### config.mk
export PLATFORM = ihp-sg13g2
export DESIGN_NAME = avr_fmul_seq
export DESIGN_NICKNAME = d
export VERILOG_FILES = /design/src/rtl/avr_fmul_seq.sv
export SDC_FILE = /design/constraint.sdc
export NUM_CORES = 1
export LEC_CHECK = 0
export ABC_AREA = 0
export BUFFER_PORTS_ARGS = -buffer_cell sg13g2_buf_2
export CORE_MARGIN = 20
export CORE_UTILIZATION = 55
export DETAILED_ROUTE_END_ITERATION = 12
export PLACE_DENSITY = 0.82
export SLEW_MARGIN = 10
export SYNTH_ARGS = -nofsm -noshare
export SYNTH_HDL_FRONTEND = slang
export SYNTH_SLANG_ARGS = --single-unit
### constraint.sdc
create_clock -name i_clk -period 3.24 [get_ports i_clk]
set_input_delay 0.162 -clock i_clk [delete_from_list [all_inputs] [get_ports i_clk]]
set_output_delay 0.162 -clock i_clk [all_outputs]
set_load 0.01 [all_outputs]
### src/rtl/avr_fmul_seq.sv
// avr_fmul_seq: multi-cycle AVR multiply unit (MUL / FMUL / FMULS / FMULSU).
// It uses one shift-add datapath that processes one multiplier bit per clock.
// Operands are accepted through a valid/ready handshake. The result {r1,r0}
// and the C and Z flags are returned through a second valid/ready handshake.
// Optional feature macro: AVR_FMUL_SAT_EN. When it is defined, FMULS of
// (most-negative * most-negative) saturates to 0111..1 instead of wrapping.
//
// state  | meaning
// -------+-------------------------------------------------------------
// IDLE   | o_ready=1, waiting for i_valid to capture operands and mode
// MUL    | one shift-add per edge; the terminal-count edge finalises
// DONE   | o_valid=1, result held until i_ready
module avr_fmul_seq #(
  parameter int WIDTH = 8
) (
  input  logic             i_clk,
  input  logic             i_rst_n,
  input  logic             i_valid,
  output logic             o_ready,
  input  logic [1:0]       i_mode,
  input  logic [WIDTH-1:0] i_rd,
  input  logic [WIDTH-1:0] i_rr,
  output logic             o_valid,
  input  logic             i_ready,
  output logic [WIDTH-1:0] o_r1,
  output logic [WIDTH-1:0] o_r0,
  output logic             o_c,
  output logic             o_z
);

  localparam int PW = 2 * WIDTH;
  localparam int CW = $clog2(WIDTH + 1);

  localparam logic [1:0] MODE_MUL    = 2'b00;
  localparam logic [1:0] MODE_FMULS  = 2'b10;
  localparam logic [1:0] MODE_FMULSU = 2'b11;

  localparam logic [WIDTH-1:0] ONE_W = WIDTH'(1);
  localparam logic [PW-1:0]    ONE_P = PW'(1);
  localparam logic [CW-1:0]    ONE_C = CW'(1);
  localparam logic [CW-1:0]    CNT_INIT = CW'(WIDTH);

  typedef enum logic [1:0] {
    S_IDLE = 2'd0,
    S_MUL  = 2'd1,
    S_DONE = 2'd2
  } state_t;

  state_t           state_q, state_d;
  logic [1:0]       mode_q, mode_d;
  logic [PW-1:0]    mcand_q, mcand_d;
  logic [WIDTH-1:0] mplier_q, mplier_d;
  logic             neg_q, neg_d;
  logic [PW-1:0]    acc_q, acc_d;
  logic [CW-1:0]    cnt_q, cnt_d;
  logic             valid_q, valid_d;
  logic [WIDTH-1:0] r1_q, r1_d;
  logic [WIDTH-1:0] r0_q, r0_d;
  logic             c_q, c_d;
  logic             z_q, z_d;
`ifdef AVR_FMUL_SAT_EN
  logic             both_min_q, both_min_d;
`endif

  logic             rd_neg, rr_neg;
  logic [WIDTH-1:0] rd_mag, rr_mag;
  logic [PW-1:0]    prod, res;

  // State and datapath registers; asynchronous reset clears everything
  always_ff @(posedge i_clk or negedge i_rst_n) begin
    if (!i_rst_n) begin
      state_q    <= S_IDLE;
      mode_q     <= MODE_MUL;
      mcand_q    <= '0;
      mplier_q   <= '0;
      neg_q      <= 1'b0;
      acc_q      <= '0;
      cnt_q      <= '0;
      valid_q    <= 1'b0;
      r1_q       <= '0;
      r0_q       <= '0;
      c_q        <= 1'b0;
      z_q        <= 1'b0;
`ifdef AVR_FMUL_SAT_EN
      both_min_q <= 1'b0;
`endif
    end else begin
      state_q    <= state_d;
      mode_q     <= mode_d;
      mcand_q    <= mcand_d;
      mplier_q   <= mplier_d;
      neg_q      <= neg_d;
      acc_q      <= acc_d;
      cnt_q      <= cnt_d;
      valid_q    <= valid_d;
      r1_q       <= r1_d;
      r0_q       <= r0_d;
      c_q        <= c_d;
      z_q        <= z_d;
`ifdef AVR_FMUL_SAT_EN
      both_min_q <= both_min_d;
`endif
    end
  end

  // Next-state logic: accept, iterate until the counter reaches zero, then wait for i_ready
  always_comb begin
    state_d = state_q;
    unique case (state_q)
      S_IDLE:  if (i_valid) state_d = S_MUL;
      S_MUL:   if (cnt_q == '0) state_d = S_DONE;
      S_DONE:  if (i_ready) state_d = S_IDLE;
      default: state_d = S_IDLE;
    endcase
  end

  // Datapath: operand magnitudes at accept, shift-add per bit, sign/shift/flags at terminal count
  always_comb begin
    mode_d   = mode_q;
    mcand_d  = mcand_q;
    mplier_d = mplier_q;
    neg_d    = neg_q;
    acc_d    = acc_q;
    cnt_d    = cnt_q;
    valid_d  = valid_q;
    r1_d     = r1_q;
    r0_d     = r0_q;
    c_d      = c_q;
    z_d      = z_q;
`ifdef AVR_FMUL_SAT_EN
    both_min_d = both_min_q;
`endif

    // Rd is signed in FMULS and FMULSU; Rr is signed only in FMULS
    rd_neg = i_mode[1] & i_rd[WIDTH-1];
    rr_neg = (i_mode == MODE_FMULS) & i_rr[WIDTH-1];
    rd_mag = rd_neg ? (~i_rd + ONE_W) : i_rd;
    rr_mag = rr_neg ? (~i_rr + ONE_W) : i_rr;

    prod = neg_q ? (~acc_q + ONE_P) : acc_q;
    res  = (mode_q == MODE_MUL) ? prod : {prod[PW-2:0], 1'b0};
`ifdef AVR_FMUL_SAT_EN
    if ((mode_q == MODE_FMULS) && both_min_q) res = {1'b0, {(PW-1){1'b1}}};
`endif

    unique case (state_q)
      S_IDLE: begin
        if (i_valid) begin
          mode_d   = i_mode;
          mcand_d  = {{WIDTH{1'b0}}, rd_mag};
          mplier_d = rr_mag;
          neg_d    = rd_neg ^ rr_neg;
          acc_d    = '0;
          cnt_d    = CNT_INIT;
`ifdef AVR_FMUL_SAT_EN
          both_min_d = (i_rd == {1'b1, {(WIDTH-1){1'b0}}}) &&
                       (i_rr == {1'b1, {(WIDTH-1){1'b0}}});
`endif
        end
      end
      S_MUL: begin
        if (cnt_q != '0) begin
          if (mplier_q[0]) acc_d = acc_q + mcand_q;
          mcand_d  = mcand_q << 1;
          mplier_d = mplier_q >> 1;
          cnt_d    = cnt_q - ONE_C;
        end else begin
          // C comes from the raw product, before any fractional shift or saturation
          c_d     = prod[PW-1];
          r1_d    = res[PW-1:WIDTH];
          r0_d    = res[WIDTH-1:0];
          z_d     = (res == '0);
          valid_d = 1'b1;
        end
      end
      S_DONE: begin
        if (i_ready) valid_d = 1'b0;
      end
      default: ;
    endcase
  end

  // Output decode: o_ready comes from the state; the result and flags come from holding registers
  always_comb begin
    o_ready = (state_q == S_IDLE);
    o_valid = valid_q;
    o_r1    = r1_q;
    o_r0    = r0_q;
    o_c     = c_q;
    o_z     = z_q;
  end

  // FMULSU is decoded through i_mode[1] above; the name documents the encoding
  logic unused_mode_ok;
  assign unused_mode_ok = (MODE_FMULSU == 2'b11);

endmodule

[Yosys cells after proc, flatten, opt, wreduce, memory -nomap -nowiden]
Cells that the tools add are included.
W data, S select, Z words.
Word-level totals
  flip-flop bits (word level): 68
  bits of input ports: 22
  output and inout port bits: 20
  logic and storage cells: 70
Cells by class
  add/subtract/negate cells: 5
  equality and inequality tests: 9
  muxes and demuxes: 24
  bitwise operators: 7
  reductions and logical operators: 13
Operator list (number)
  $mux W16: 7
  $pmux W16 S2: 2
  $mux W8: 4
  $add A16 B1 Y16 const B: 1
  $add A16 B16 Y16: 1
  $add A8 B1 Y8 const B: 2
  $logic_not A16 Y1: 1
  $not A16 Y16: 1
  $not A8 Y8: 2
  $pmux W8 S2: 1
  $ne A2 B2 Y1 const B: 6
  $reduce_and A3 Y1: 3
  $mux W4: 2
  $pmux W4 S2: 1
  $mux W2: 3
  $pmux W2 S3: 1
  $eq A2 B2 Y1 const B: 2
  $logic_not A2 Y1: 2
  $logic_not A4 Y1: 1
  $reduce_and A2 Y1: 2
  $reduce_and A4 Y1: 1
  $reduce_bool A2 Y1: 2
  $reduce_bool A4 Y1: 1
  $sub A4 B1 Y4 const B: 1
  6 further kinds: 8

[Longest topological paths before layout]
Gate-level depths: netlist (run 1).
  depth in word-level cells: 5
  gate-level depth with buffers: 13
  gate-level depth less buffers: 10

[Worst setup path before layout (run 1)]
No wires, ideal clock.
  path kind: register -> register
  from: register acc_q[3]
  to: register z_q, in the netlist o_z
  library setup time: 128 ps
  arrival: 1526 ps
  required time: 3112 ps
  path slack: 1586 ps
  cell stages (with the launch flop): 13
  buffers on the path: 3
  period minus slack after synthesis: 1654 ps
  path through: dfrbpq_1 buf_8 or4_1 buf_4 or4_1 buf_4 o21ai_1 nand3_1 a21oi_1 a221oi_1 nor2_1 nand3_1 o21ai_1
On the way
  word-level cells in the longest chain between the ends: 5
RTL lines
  start: declaration: RTL line 54  | logic [PW-1:0] acc_q, acc_d;
  start signal: assignment: RTL line 77  | acc_q <= '0;
  start signal: assignment: RTL line 93  | acc_q <= acc_d;
  $not A16 Y16: RTL line 140  | prod = neg_q ? (~acc_q + ONE_P) : acc_q;
  $add A16 B1 Y16: RTL line 140
  $mux W16 *: RTL line 140
  $mux W16 *: RTL line 141  | res = (mode_q == MODE_MUL) ? prod : {prod[PW-2:0], 1'b0};
  $logic_not A16 Y1 *: RTL line 172  | z_d = (res == '0);
  end signal: assignment: RTL line 99  | z_q <= z_d;
  end: declaration: RTL line 60  | logic z_q, z_d;
Every way passes the cells marked *; elsewhere a longest branch is shown, timed or not.
A chain may end at the register's enable or synchronous reset.

[Worst setup path in the final report (run 1)]
  from: register acc_q[1]
  to: register acc_q[14]
On the way
  word-level cells in the longest chain between the ends: 4
RTL lines
  $add A16 B16 Y16: RTL line 163  | if (mplier_q[0]) acc_d = acc_q + mcand_q;
  $mux W16: RTL line 163
  $mux W16: RTL line 162  | if (cnt_q != '0) begin
  $pmux W16 S2: RTL line 146  | unique case (state_q)
No other way between the ends. The select of a mux whose other input is x is not followed.

==> flow_summary.rst, run 1 <==
.. list-table::
   :header-rows: 1

   * - Metric
     - Value
   * - Crit path launch type
     - flop
   * - Net count reported at finish
     - about 700
   * - Tightest slew margin relative to the limit
     - a little over four fifths
   * - Aggregate routed wire length
     - between 15000 and 20000 µm
   * - Tap cell count
     - 0
   * - Htree depth
     - 4
   * - Final count of negative-setup-slack endpoints
     - 0
   * - Synth-to-Final Area Change
     - 9.88%
   * - Remaining global-route overflow
     - 0
   * - Mean post-synth cell area
     - 14.0 µm²
   * - Ratio of cells with drive above 1 in the final layout
     - under 10%
   * - Weighted congestion at the end of routability-driven global placement
     - just over 0.5
   * - Buffers added on ports
     - 41
   * - Number of CTS-inserted buffers
     - 17
   * - Remaining antenna violation count after routing
     - 0
   * - Sequential-to-total area share from yosys stat
     - around 40%
   * - Drt via density
     - about 6.5
   * - DR WL Metal3
     - 6770 µm
   * - Post-synthesis instance area
     - ~8500 µm²
   * - Pins over their fanout limit
     - 1
   * - Buffer type at the clock tree root
     - sg13g2_buf_4
   * - Wire length of the first global-routing pass
     - 25300 µm
   * - Worst Max-Slew Pin Slew
     - 0.384 ns
   * - Yosys Warn Count
     - 1
   * - Reg2reg start
     - acc_q[1]$_DFFE_PN0P_
   * - Setup repair after global routing missed its margin
     - false
   * - Highest Clock Rate
     - just over 500 MHz
   * - Vertical die dimension
     - roughly 160 µm
   * - 1st-pass router iterations
     - 4
   * - Critical Path Fanout Max
     - 8
   * - Share of the clock period used by the worst path
     - 61.1%
   * - Area enclosed by the die boundary
     - around 27000 µm²
   * - Routed length per instance
     - ~23 µm
   * - Cells taking the most area after synthesis
     - sg13g2_dfrbpq_1 (39%), sg13g2_o21ai_1 (9.2%), sg13g2_nand2_1 (6.6%)
   * - Count of unique library cells instantiated by Yosys
     - 32
   * - Lkg Pwr
     - 401 nW
   * - Area fraction of the dominant cell type after synthesis
     - a little under 40%
   * - Critical path arrival
     - 2.20 ns
   * - Global-route usage over all layers
     - between 8 and 9%
   * - Placement Rows
     - 32
   * - Setup Fix Bufs, Post-CTS
     - 0
   * - Detailed-route DRC error count
     - 0
   * - PwrDens
     - around 440 nW/µm²
   * - Total power
     - ~4.1 mW
   * - Vias post-DR
     - ~4500
   * - CTS-repair resized insts
     - 0
   * - Sequential group share of total power
     - 43.8%
   * - Maximum number of pins on one net before global-route repair
     - 17
   * - Clock network latency to the later pin of the worst-skew pair
     - around 0.33 ns
   * - Hold crit path type
     - in -> reg
   * - Clock Skew
     - roughly 0.0045 ns
   * - Switching power total
     - between 1 and 1.5 mW
   * - Internal power
     - roughly 2.7 mW
   * - Setup TNS
     - 0 ns
   * - Mapped Cells
     - around 600
   * - Final hold violations
     - 0
   * - Final Slew Violations
     - 0
   * - Crit Path Class
     - reg -> reg
   * - Metal2 Routed Length
     - ~8100 µm
   * - Antenna violations before repair
     - 0
   * - Clock sink total
     - between 60 and 70
   * - Largest area contributor in the synthesized netlist
     - sg13g2_dfrbpq_1
   * - Minimum period implied by the final worst setup slack
     - 1.98 ns
   * - Initial DRC Count
     - 249
   * - Required time worst endpoint
     - 3.46 ns
   * - Buffers from clock root to sink, at most
     - 2
   * - CTS tree
     - built
   * - Violations in the final reports
     - max-fanout violations
   * - ANT cells
     - 0
   * - Worst-path clk slew
     - approximately 0.030 ns
   * - Proportion of total power due to net switching
     - 35.8%
   * - Clock power share
     - approximately 15%
   * - Overall die width
     - between 150 and 200 µm
   * - Dpl hpwl
     - between 10000 and 15000 µm
   * - Status
     - finished, violations left
   * - Placeable core region
     - around 15000 µm²
   * - Max_cap viols
     - 0
   * - Routed Metal4 length
     - slightly below 1000 µm
   * - #FFs+latches synth
     - 68
   * - Beginning of the critical path
     - acc_q[1]$_DFFE_PN0P_
   * - Count of boundary I/O pins
     - 42
   * - Fraction of power consumed by combinational cells
     - 41.2%
   * - Synthesized net count
     - 628
   * - Min-Delay Startpoint
     - i_rr[7]
   * - VDD IR max
     - about 10000 µV
   * - Via count of the first global-routing pass
     - about 4200
   * - Endpoint type of the worst setup path
     - flop
   * - Initial Util
     - 56.6%
==> layer usage <==
metal	GRT usage [%]	vias up	part of all wire (%)
Metal2	21.4	2026	51
Metal3	11.9	171	43
Metal5	0	-	0
Metal4	0.325	0	6.3
Metal1	-	2292	-
==> cells in the mapped netlist <==
library cell	count
sg13g2_o21ai_1	86
sg13g2_nand2_1	77
sg13g2_dfrbpq_1	68
sg13g2_nor2_1	49
sg13g2_a21oi_1	48
sg13g2_buf_1	39
sg13g2_nand3_1	28
sg13g2_inv_1	26
sg13g2_mux2_1	20
sg13g2_xnor2_1	19
sg13g2_nor3_1	18
sg13g2_a21o_1	15
sg13g2_a221oi_1	15
sg13g2_nand2b_1	12
sg13g2_or2_1	12
sg13g2_xor2_1	10
sg13g2_and2_1	8
sg13g2_nor4_1	8
sg13g2_nor2b_1	7
sg13g2_a22oi_1	6
sg13g2_buf_4	6
sg13g2_and3_1	5
sg13g2_nand4_1	4
sg13g2_or4_1	4
sg13g2_buf_2	3
sg13g2_buf_8	3
sg13g2_or3_1	3
sg13g2_nand3b_1	2
sg13g2_nor3_2	2
sg13g2_and4_1	1
sg13g2_inv_2	1
sg13g2_nor2_2	1
==> final cells by class <==
cell class                      count  area [µm²]
Timing Repair Buffer              103         849
Multi-Input combinational cell    460        4530
Clock inverter                     12        65.3
Inverter                           27         149
Clock buffer                       17         392
Sequential cell                    68        3330
Fill cell                         801        5660
==> per-stage QoR <==
step | std cells | setup slack, ns | utilization [%] | instance area (µm²) | hold slack [ns]
CTS | 686 | 1.32 | 62.1 | 9300 | 0.00235
global route | 687 | 1.13 | 62.2 | 9320 | 0.00233
floorplan | 606 | 1.59 | - | 8480 | 0.243
detailed placement | 655 | 1.34 | 58.8 | 8810 | 0.276
finish | 687 | 1.26 | 62.2 | 9320 | 0.0238
global placement | 655 | 1.41 | 58.8 | 8810 | 0.272
==> kinds of logic (layout without fill, tap and decap cells) <==
family | count (synthesis) | count (layout) | synth area share, %
xor gates and xnor gates | 29 | 29 | 4.96
buffers and inverters | 78 | 159 | 7.27
AOI/OAI and AO/OA | 170 | 170 | 19.9
DFF | 68 | 68 | 39.3
muxes | 20 | 20 | 4.28
and+or+nand+nor | 241 | 241 | 24.3
==> flip-flops by register name, indices dropped and copies added (netlist names) <==
register and count:
o_z 1, mcand_q 16, o_c 1, mplier_q 8, cnt_q 4, o_r0 8
o_valid 1, state_q 2, neg_q 1, mode_q 2, acc_q 16, o_r1 8
==> worst max-delay path, cell delays in order, from the launching register on <==
cell             delay [ns]
sg13g2_dfrbpq_1        0.25
sg13g2_inv_1           0.10
sg13g2_o21ai_1         0.20
sg13g2_a221oi_1        0.20
sg13g2_a221oi_1        0.25
sg13g2_o21ai_1         0.18
sg13g2_nor3_1          0.18
sg13g2_nor3_2          0.10
sg13g2_a21o_1          0.15
sg13g2_mux2_1          0.14
sg13g2_a21o_1          0.11
==> what timing repair did <==
item                                    in CTS  in global routing
hold buffers                                 2                  1
endpoints found under the setup margin       0                  0
hold endpoints to repair                     3                  1
==> placed cells by master (no fill, tap or decap), types with 20 or more instances in the layout <==
cell,n
sg13g2_buf_2,41
sg13g2_dfrbpq_1,68
sg13g2_nor2_1,49
sg13g2_buf_1,59
sg13g2_nand3_1,28
sg13g2_nand2_1,77
sg13g2_a21oi_1,48
sg13g2_mux2_1,20
sg13g2_o21ai_1,86
sg13g2_inv_1,38
==> power groups by stage <==
stage,Combinational (mW),Clock [mW],Sequential (mW)
after floorplan,1.34,0,1.74
final,1.70,0.621,1.81
after global placement,1.60,0,1.81
after CTS,1.68,0.632,1.81
after detailed placement,1.67,0,1.82
after global routing,1.89,0.673,1.84
==> worst paths after layout <==
kind / to / slack, ns / depth (start not counted)
hold reg to reg: o_c$_DFFE_PN0P_ / 0.28 / 2
max in group asynchronous: acc_q[7]$_DFFE_PN0P_ / 1.89 / 6
hold / removal: mplier_q[7]$_DFFE_PN0P_ / 0.02 / 3
setup reg to reg: acc_q[14]$_DFFE_PN0P_ / 1.26 / 10
setup / recovery: acc_q[14]$_DFFE_PN0P_ / 1.26 / 10
min in group asynchronous: o_valid$_DFFE_PN0P_ / 0.37 / 2
Power figures use the tool's default switching activity.
==> run 2: changes to the inputs <==
clock period = 1.9 ns   (was 3.24 ns; I/O delays follow)
==> run 2 against run 1 <==
  * The run still ends with max-fanout violations unresolved
  * Global-route usage increased by 0.24 points
  * Critical path type unchanged
  * Sequential power increased by 71%
  * Maximum frequency increased by 8.5%
  * Clock power increased by 72%
  * Sequential share of layout area decreased by 0.95 points
  * Cell count increased by 3.3%
  * Hold slack got worse by 0.0085 ns
  * Via count increased by 3.1%
  * Critical path depth increased by 2
  * Clock skew decreased by 0.0012 ns
  * Routed wire length increased by 3.9%
  * Register-to-register slack got worse by 1.2 ns
==> flow_summary.rst, run 2 (synthesis gave the netlist of run 1 again) <==
.. list-table::
   :header-rows: 1

   * - Metric
     - Value
   * - Tightest slew margin relative to the limit
     - 82.4% (-2.2 points)
   * - Slowest stage delay, CP
     - 0.26 ns (about the same)
   * - Internal power
     - 4.60 mW (+74%)
   * - CTS tree
     - built
   * - Switching power total
     - 2.60 mW (+76%)
   * - VDD IR max
     - 11300 µV (+8.4%)
   * - Vias post-DR
     - 4627 (+3.1%)
   * - CP Buf/Inv Count
     - 2 (+1)
   * - Worst Reg2Reg Path Length in Cells
     - 12 (+2)
   * - PwrDens
     - 751 nW/µm² (+69%)
   * - Violations in the final reports
     - max-fanout violations
   * - Crit Path Class
     - reg -> reg
   * - Final Slew Violations
     - 0 (unchanged)
   * - Weighted congestion at the end of routability-driven global placement
     - 0.514 (+0.51%)
   * - Most used cells in the layout excluding fill and tap cells
     - sg13g2_o21ai_1 (86), sg13g2_nand2_1 (77), sg13g2_buf_1 (66)
   * - Critical path arrival
     - 2.05 ns (-0.15 ns)
   * - Wire length of the first global-routing pass
     - 26200 µm (+3.8%)
   * - Cell type of the slowest stage on the worst timing path
     - sg13g2_dfrbpq_1
   * - Vertical die dimension
     - 164 µm (unchanged)
   * - Detailed-route DRC error count
     - 0 (unchanged)
   * - R2r setup slk
     - 0.08 ns (-1.18 ns)
   * - Leading cell type in the layout, fill and taps excluded
     - sg13g2_o21ai_1
   * - Minimum period implied by the final worst setup slack
     - 1.82 ns (-0.155 ns)
   * - Highest Clock Rate
     - 548 MHz (+8.5%)
   * - Critical Path Fanout Max
     - 6 (-2)
   * - Clock network latency to the later pin of the worst-skew pair
     - 0.33 ns (about the same)
   * - Worst Max-Slew Pin Slew
     - 0.441 ns (+0.0564 ns)
   * - Share of the clock period used by the worst path
     - 96.0% (+35 points)
   * - Number of CTS-inserted buffers
     - 17 (unchanged)
   * - Final count of negative-setup-slack endpoints
     - 0 (unchanged)
   * - Via count of the first global-routing pass
     - 4303 (+3.6%)
   * - Final hold violations
     - 0 (unchanged)
   * - Min-Delay Startpoint
     - i_rr[6]
   * - Final core utilization
     - 64.0% (+1.8 points)
   * - Remaining antenna violation count after routing
     - 0 (unchanged)
   * - Hold crit path type
     - in -> reg
   * - Clock sink total
     - 68 (unchanged)
   * - Worst-path clk slew
     - 0.03 ns (about the same)
   * - Dpl hpwl
     - 12700 µm (+2.5%)
   * - Tap cell count
     - 0 (unchanged)
   * - Net count reported at finish
     - 722 (+3.3%)
   * - Buffers added on ports
     - 41 (unchanged)
   * - Aggregate routed wire length
     - 16500 µm (+3.9%)
   * - Placement Rows
     - 32 (unchanged)
   * - Area enclosed by the die boundary
     - 27000 µm² (unchanged)
   * - Fraction of power consumed by combinational cells
     - 42.0% (+0.8 points)
   * - Buffer type at the clock tree root
     - sg13g2_buf_4
   * - Hold-critical path depth
     - 4 (+1)
   * - Initial Util
     - 56.6% (unchanged)
   * - Capture point of the worst reg-to-reg path
     - acc_q[15]$_DFFE_PN0P_
   * - Setup repair after global routing missed its margin
     - true
   * - Remaining global-route overflow
     - 0 (unchanged)
   * - Buffers from clock root to sink, at most
     - 2 (unchanged)
   * - Largest registers
     - acc_q x16, mcand_q x16
   * - Sequential group share of total power
     - 43.1% (-0.7 points)
   * - Maximum number of pins on one net before global-route repair
     - 17 (unchanged)
   * - Status
     - finished, violations left
   * - Global-route usage over all layers
     - 8.37% (+0.24 points)
   * - Endpoint type of the worst setup path
     - flop
   * - Antenna violations before repair
     - 0 (unchanged)
   * - Pins over their fanout limit
     - 1 (unchanged)
   * - Count of boundary I/O pins
     - 42 (unchanged)
   * - Initial DRC Count
     - 276 (+11%)
   * - Htree depth
     - 4 (unchanged)
   * - Post-Place Cell Area
     - 8880 µm² (+0.76%)
   * - 1st-pass router iterations
     - 4 (unchanged)
   * - Synth-to-Final Area Change
     - 13.1%
   * - Lkg Pwr
     - 388 nW (-3.3%)
   * - Overall die width
     - 164 µm (unchanged)
   * - Largest delay share family, worst path
     - compound AO/OA/AOI/OAI gates
   * - Critical-path cell list
     - a22oi_1 -> nor3_2 -> o21ai_1 -> a221oi_1 -> buf_2 -> o21ai_1 -> nor3_1 -> nor3_2 -> a21o_1 -> buf_1 -> a221oi_1 -> nor2b_1
   * - Area of all placed cells without fillers
     - 9590 µm² (+2.9%)
   * - Drt via density
     - 6.52 (-0.26%)
   * - Clock Skew
     - 0.00329 ns (-0.00124 ns)
   * - Proportion of total power due to net switching
     - 36.1% (+0.25 points)
   * - Clock power share
     - 14.9% (about the same)
   * - Placeable core region
     - 15000 µm² (unchanged)
   * - Crit path launch type
     - flop
   * - Routed length per instance
     - 23.3 µm (+0.56%)
   * - ANT cells
     - 0 (unchanged)
   * - Max_cap viols
     - 0 (unchanged)
   * - Endpoint, Worst Hold
     - mplier_q[7]$_DFFE_PN0P_
   * - Reg2reg start
     - mcand_q[6]$_DFFE_PN0P_
   * - Required time worst endpoint
     - 2.12 ns (-1.34 ns)
   * - Ratio of cells with drive above 1 in the final layout
     - 11.7% (+2.7 points)
-- run 2: cell count changes in the layout (fill, tap and decap cells not counted), moves of 2 or more --
cell,before,now
sg13g2_nor4_2,0,2
sg13g2_buf_1,59,66
sg13g2_buf_2,41,53
sg13g2_nor4_1,8,6
sg13g2_dfrbpq_2,0,3
sg13g2_dfrbpq_1,68,65
sg13g2_dlygate4sd3_1,3,7
-- run 2: through the flow --
stage / TNS (ns) / power [mW] / worst slack, ns / instances / hold WS, ns
final: 0 / 7.20 / 0.0751 / 710 / 0.0153
after global routing: -0.0978 / 7.65 / -0.0394 / 710 / 0.0127
after CTS: 0 / 7.12 / 0.00712 / 697 / 0.000886
after detailed placement: 0 / 6.01 / 0.00390 / 662 / 0.267
after global placement: 0 / 5.86 / 0.103 / 662 / 0.247
after floorplan: 0 / 5.25 / 0.246 / 606 / 0.176
-- run 2: worst max path at each step --
stage | start | to | slack (ns) | cells past startpoint
global placement | acc_q[3]$_DFFE_PN0P_ | o_z$_DFFE_PN0P_ | 0.10 | 9
detailed placement | acc_q[3]$_DFFE_PN0P_ | o_r1[7]$_DFFE_PN0P_ | 0.004 | 11
global route | mcand_q[6]$_DFFE_PN0P_ | acc_q[12]$_DFFE_PN0P_ | -0.04 | 11
finish | mcand_q[6]$_DFFE_PN0P_ | acc_q[15]$_DFFE_PN0P_ | 0.08 | 12
CTS | acc_q[3]$_DFFE_PN0P_ | o_z$_DFFE_PN0P_ | 0.007 | 9
floorplan | acc_q[3]$_DFFE_PN0P_ | o_z$_DFFE_PN0P_ | 0.25 | 12
-- run 2: worst min-delay path, cell delays in order --
cell and delay (ns):
sg13g2_buf_2 0.06, sg13g2_o21ai_1 0.06, sg13g2_nand2_1 0.04, sg13g2_o21ai_1 0.05
-- run 2: cell type report --
| cell class | instances | area [µm²] |
|---|---|---|
| clock buffer | 17 | 392 |
| fill | 773 | 5390 |
| inverter | 27 | 151 |
| multi-input combinational | 460 | 4570 |
| sequential | 68 | 3340 |
| timing repair buffer | 126 | 1070 |
| clock inverter | 12 | 65.3 |
-- run 2: power by group through the flow --
stage	Sequential, mW	Clock [mW]	Combinational (mW)
after floorplan	2.96	0	2.29
final	3.10	1.07	3.03
after detailed placement	3.11	0	2.90
after CTS	3.09	1.09	2.94
after global routing	3.16	1.15	3.34
after global placement	3.08	0	2.78
-- run 2: repair_timing --
action | in CTS | in global routing
setup buffers | 0 | 12
hold endpoints to repair | 7 | 1
hold buffers | 6 | 1
resized for setup | 1 | 9
pin swaps | 0 | 11
endpoints found under the setup margin | 1 | 12
-- run 2: metal layers --
| metal | wire [µm] | share of wire [%] | global-route usage, % | vias to the layer above |
|---|---|---|---|---|
| Metal5 | 0 | 0 | 0 | - |
| Metal4 | 1030 | 6.2 | 0.137 | 0 |
| Metal3 | 7100 | 43 | 12.8 | 211 |
| Metal2 | 8380 | 51 | 21.5 | 2073 |
| Metal1 | - | - | - | 2343 |
==> run 3: changes to the inputs <==
CORE_ASPECT_RATIO = 1.1   (was default)
==> run 3 against run 2 <==
  * The run still ends with max-fanout violations unresolved
  * Register-to-register slack worse by 0.03 ns
  * Non-clock buffer count increased by 2
  * Maximum frequency is 1.4% lower
  * Critical path depth up 1
  * Combinational power grew 2%
  * First-iteration DRC count rose by 20%
  * Total power grew 0.71%
  * Routed wire length rose by 1.3%
  * Final area up 0.30%
  * Critical path type unchanged
  * Largest cell class unchanged
  * Highest routed layer is now Metal5
==> flow_summary.rst, run 3 (synthesis gave the netlist of run 1 again) <==
.. list-table::
   :header-rows: 1

   * - Metric
     - Value
   * - Tap cell count
     - 0 (unchanged)
   * - Hold crit path type
     - in -> reg
   * - Minimum period implied by the final worst setup slack
     - 1.85 ns (+0.0268 ns)
   * - Busiest grt layer
     - Metal2
   * - Leading cell type in the layout, fill and taps excluded
     - sg13g2_o21ai_1
   * - Aggregate routed wire length
     - 16700 µm (+1.3%)
   * - Final count of negative-setup-slack endpoints
     - 0 (unchanged)
   * - VDD IR max
     - 12200 µV (+7.5%)
   * - Remaining antenna violation count after routing
     - 0 (unchanged)
   * - Final hold violations
     - 0 (unchanged)
   * - Most used cells in the layout excluding fill and tap cells
     - sg13g2_o21ai_1 (86), sg13g2_nand2_1 (76), sg13g2_buf_1 (71)
   * - Metal4 routing resource usage after global routing
     - 0.218% (+0.082 points)
   * - Ratio of cells with drive above 1 in the final layout
     - 11.7% (-0.033 points)
   * - Pins over their fanout limit
     - 1 (unchanged)
   * - Weighted congestion at the end of routability-driven global placement
     - 0.521 (+1.4%)
   * - Metal2 Use GR
     - 21.5% (-0.047 points)
   * - Sequential group share of total power
     - 42.6% (-0.5 points)
   * - Wire length of the first global-routing pass
     - 26700 µm (+2.0%)
   * - Flip-flop and latch area
     - 3340 µm² (+0.11%)
   * - Overall die width
     - 158 µm (-3.5%)
   * - Fraction of power consumed by combinational cells
     - 42.7% (+0.7 points)
   * - Worst-path clk slew
     - 0.03 ns (about the same)
   * - Initial DRC Count
     - 330 (+20%)
   * - Filler instances
     - 738 (-4.5%)
   * - Final core utilization
     - 65.3% (+1.3 points)
   * - Drt via density
     - 6.57 (+0.75%)
   * - Global-route usage over all layers
     - 8.48% (+0.11 points)
   * - Crit Path Class
     - reg -> reg
   * - Remaining global-route overflow
     - 0 (unchanged)
   * - Required time worst endpoint
     - 2.12 ns (about the same)
   * - Count of boundary I/O pins
     - 42 (unchanged)
   * - Buffer type at the clock tree root
     - sg13g2_buf_4
   * - Final Slew Violations
     - 0 (unchanged)
   * - Status
     - finished, violations left
   * - Critical Path Fanout Max
     - 8 (+2)
   * - Maximum number of pins on one net before global-route repair
     - 17 (unchanged)
   * - Critical path arrival
     - 2.07 ns (+0.02 ns)
   * - Proportion of total power due to net switching
     - 36.4% (+0.34 points)
   * - CTS tree
     - built
   * - Clock power share
     - 14.7% (-0.2 points)
   * - Buffers added on ports
     - 41 (unchanged)
   * - Final cell count without fillers
     - 712 (+0.28%)
   * - Crit path launch type
     - flop
   * - Htree depth
     - 4 (unchanged)
   * - Internal power
     - 4.61 mW (+0.17%)
   * - Clock sink total
     - 68 (unchanged)
   * - Routed length per instance
     - 23.5 µm (+1.1%)
   * - Endpoint type of the worst setup path
     - flop
   * - Area enclosed by the die boundary
     - 27000 µm² (about the same)
   * - Share of the clock period used by the worst path
     - 97.5% (+1.4 points)
   * - Synth-to-Final Area Change
     - 13.4%
   * - Switching power total
     - 2.64 mW (+1.7%)
   * - Initial Util
     - 57.6% (+0.96 points)
   * - Number of CTS-inserted buffers
     - 17 (unchanged)
   * - Net count reported at finish
     - 724 (+0.28%)
   * - Placed Cells
     - 664 (+0.30%)
   * - Violations in the final reports
     - max-fanout violations
   * - Placement Rows
     - 33 (+3.1%)
   * - Dpl hpwl
     - 12900 µm (+1.7%)
   * - PwrDens
     - 754 nW/µm² (+0.40%)
   * - Detailed-route DRC error count
     - 0 (unchanged)
   * - ANT cells
     - 0 (unchanged)
   * - Vertical die dimension
     - 170 µm (+3.7%)
   * - Highest Clock Rate
     - 540 MHz (-1.4%)
   * - Metal3 GRT Util
     - 13.1% (+0.25 points)
   * - Antenna violations before repair
     - 0 (unchanged)
   * - Placeable core region
     - 14700 µm² (-1.7%)
   * - Vias post-DR
     - 4675 (+1.0%)
   * - Largest registers
     - acc_q x16, mcand_q x16
   * - Via count of the first global-routing pass
     - 4426 (+2.9%)
   * - 1st-pass router iterations
     - 5 (+1)
   * - Buffers from clock root to sink, at most
     - 2 (unchanged)
   * - Worst Max-Slew Pin Slew
     - 0.368 ns (-0.0730 ns)
   * - Lkg Pwr
     - 376 nW (-3.2%)
   * - Multi-input logic area
     - 4590 µm² (+0.40%)
   * - Clock network latency to the later pin of the worst-skew pair
     - 0.34 ns (about the same)
   * - Clock Skew
     - 0.00662 ns (+0.00333 ns)
   * - Max_cap viols
     - 0 (unchanged)
   * - Tightest slew margin relative to the limit
     - 85.3% (+2.9 points)
-- run 3: changes by cell type in the layout (fill, tap and decap cells not counted), sizes merged --
cell / delta
buf: +2
-- run 3: area by class of cell --
class                   count  share of cell area (%)
multi-input cells         460                    47.7
flip-flops and latches     68                    34.7
repair buffers            128                    11.3
clock buffers              17                    4.07
inverters                  27                    1.55
clock inverters            12                   0.679
-- run 3: through the flow --
stage | cell area (µm²) | worst slack, ns | TNS [ns] | hold slack (ns) | power (mW)
floorplan | 8480 | 0.246 | 0 | 0.176 | 5.25
global placement | 8890 | 0.114 | 0 | 0.246 | 5.89
global route | 9620 | -0.0530 | -0.162 | 0.00813 | 7.71
CTS | 9470 | 0.0154 | 0 | 0.00109 | 7.14
detailed placement | 8890 | -0.0133 | -0.0170 | 0.260 | 6.04
finish | 9620 | 0.0482 | 0 | 0.0176 | 7.25
-- run 3: path summary, 6_finish.rpt --
kind                       slack, ns  depth (start not counted)               startpoint                       to
hold reg to reg                 0.29                          2  mplier_q[2]$_DFFE_PN0P_  mplier_q[2]$_DFFE_PN0P_
hold / removal                  0.02                          3                  i_rd[7]        neg_q$_DFFE_PN0P_
setup reg to reg                0.05                         13   mcand_q[7]$_DFFE_PN0P_    acc_q[12]$_DFFE_PN0P_
min in group asynchronous       0.14                          2                  i_rst_n  mplier_q[1]$_DFFE_PN0P_
setup / recovery                0.05                         13   mcand_q[7]$_DFFE_PN0P_    acc_q[12]$_DFFE_PN0P_
max in group asynchronous       1.29                          4                  i_rst_n      o_r0[4]$_DFFE_PN0P_
-- run 3: repair_timing --
action / 4_1_cts / 5_1_grt
pin swaps: 0 / 15
hold buffers: 7 / 0
setup endpoints to repair: 2 / 8
setup buffers: 0 / 12
endpoints found under the hold margin: 7 / 0
gates resized for setup: 2 / 12
-- run 3: power groups by stage --
stage	clock network (mW)	registers (mW)	logic [mW]
finish	1.07	3.09	3.09
global route	1.15	3.15	3.42
CTS	1.09	3.08	2.98
detailed placement	0	3.10	2.94
global placement	0	3.07	2.82
floorplan	0	2.96	2.29
-- run 3: critical path, stage by stage, from the launching register on --
cell	delay [ns]
sg13g2_dfrbpq_2	0.22
sg13g2_xnor2_1	0.16
sg13g2_buf_1	0.10
sg13g2_nor3_2	0.12
sg13g2_a21oi_1	0.09
sg13g2_a221oi_1	0.14
sg13g2_buf_2	0.12
sg13g2_o21ai_1	0.10
sg13g2_buf_1	0.11
sg13g2_nor3_2	0.12
sg13g2_a21oi_1	0.10
sg13g2_xnor2_1	0.12
sg13g2_o21ai_1	0.11
sg13g2_a21o_1	0.12
-- run 3: metal layers --
| metal | wire length, µm | share of wire [%] | up-vias |
|---|---|---|---|
| Metal5 | 1 | 0.0060 | - |
| Metal4 | 962 | 5.7 | 2 |
| Metal1 | - | - | 2350 |
| Metal2 | 8520 | 51 | 2105 |
| Metal3 | 7250 | 43 | 218 |
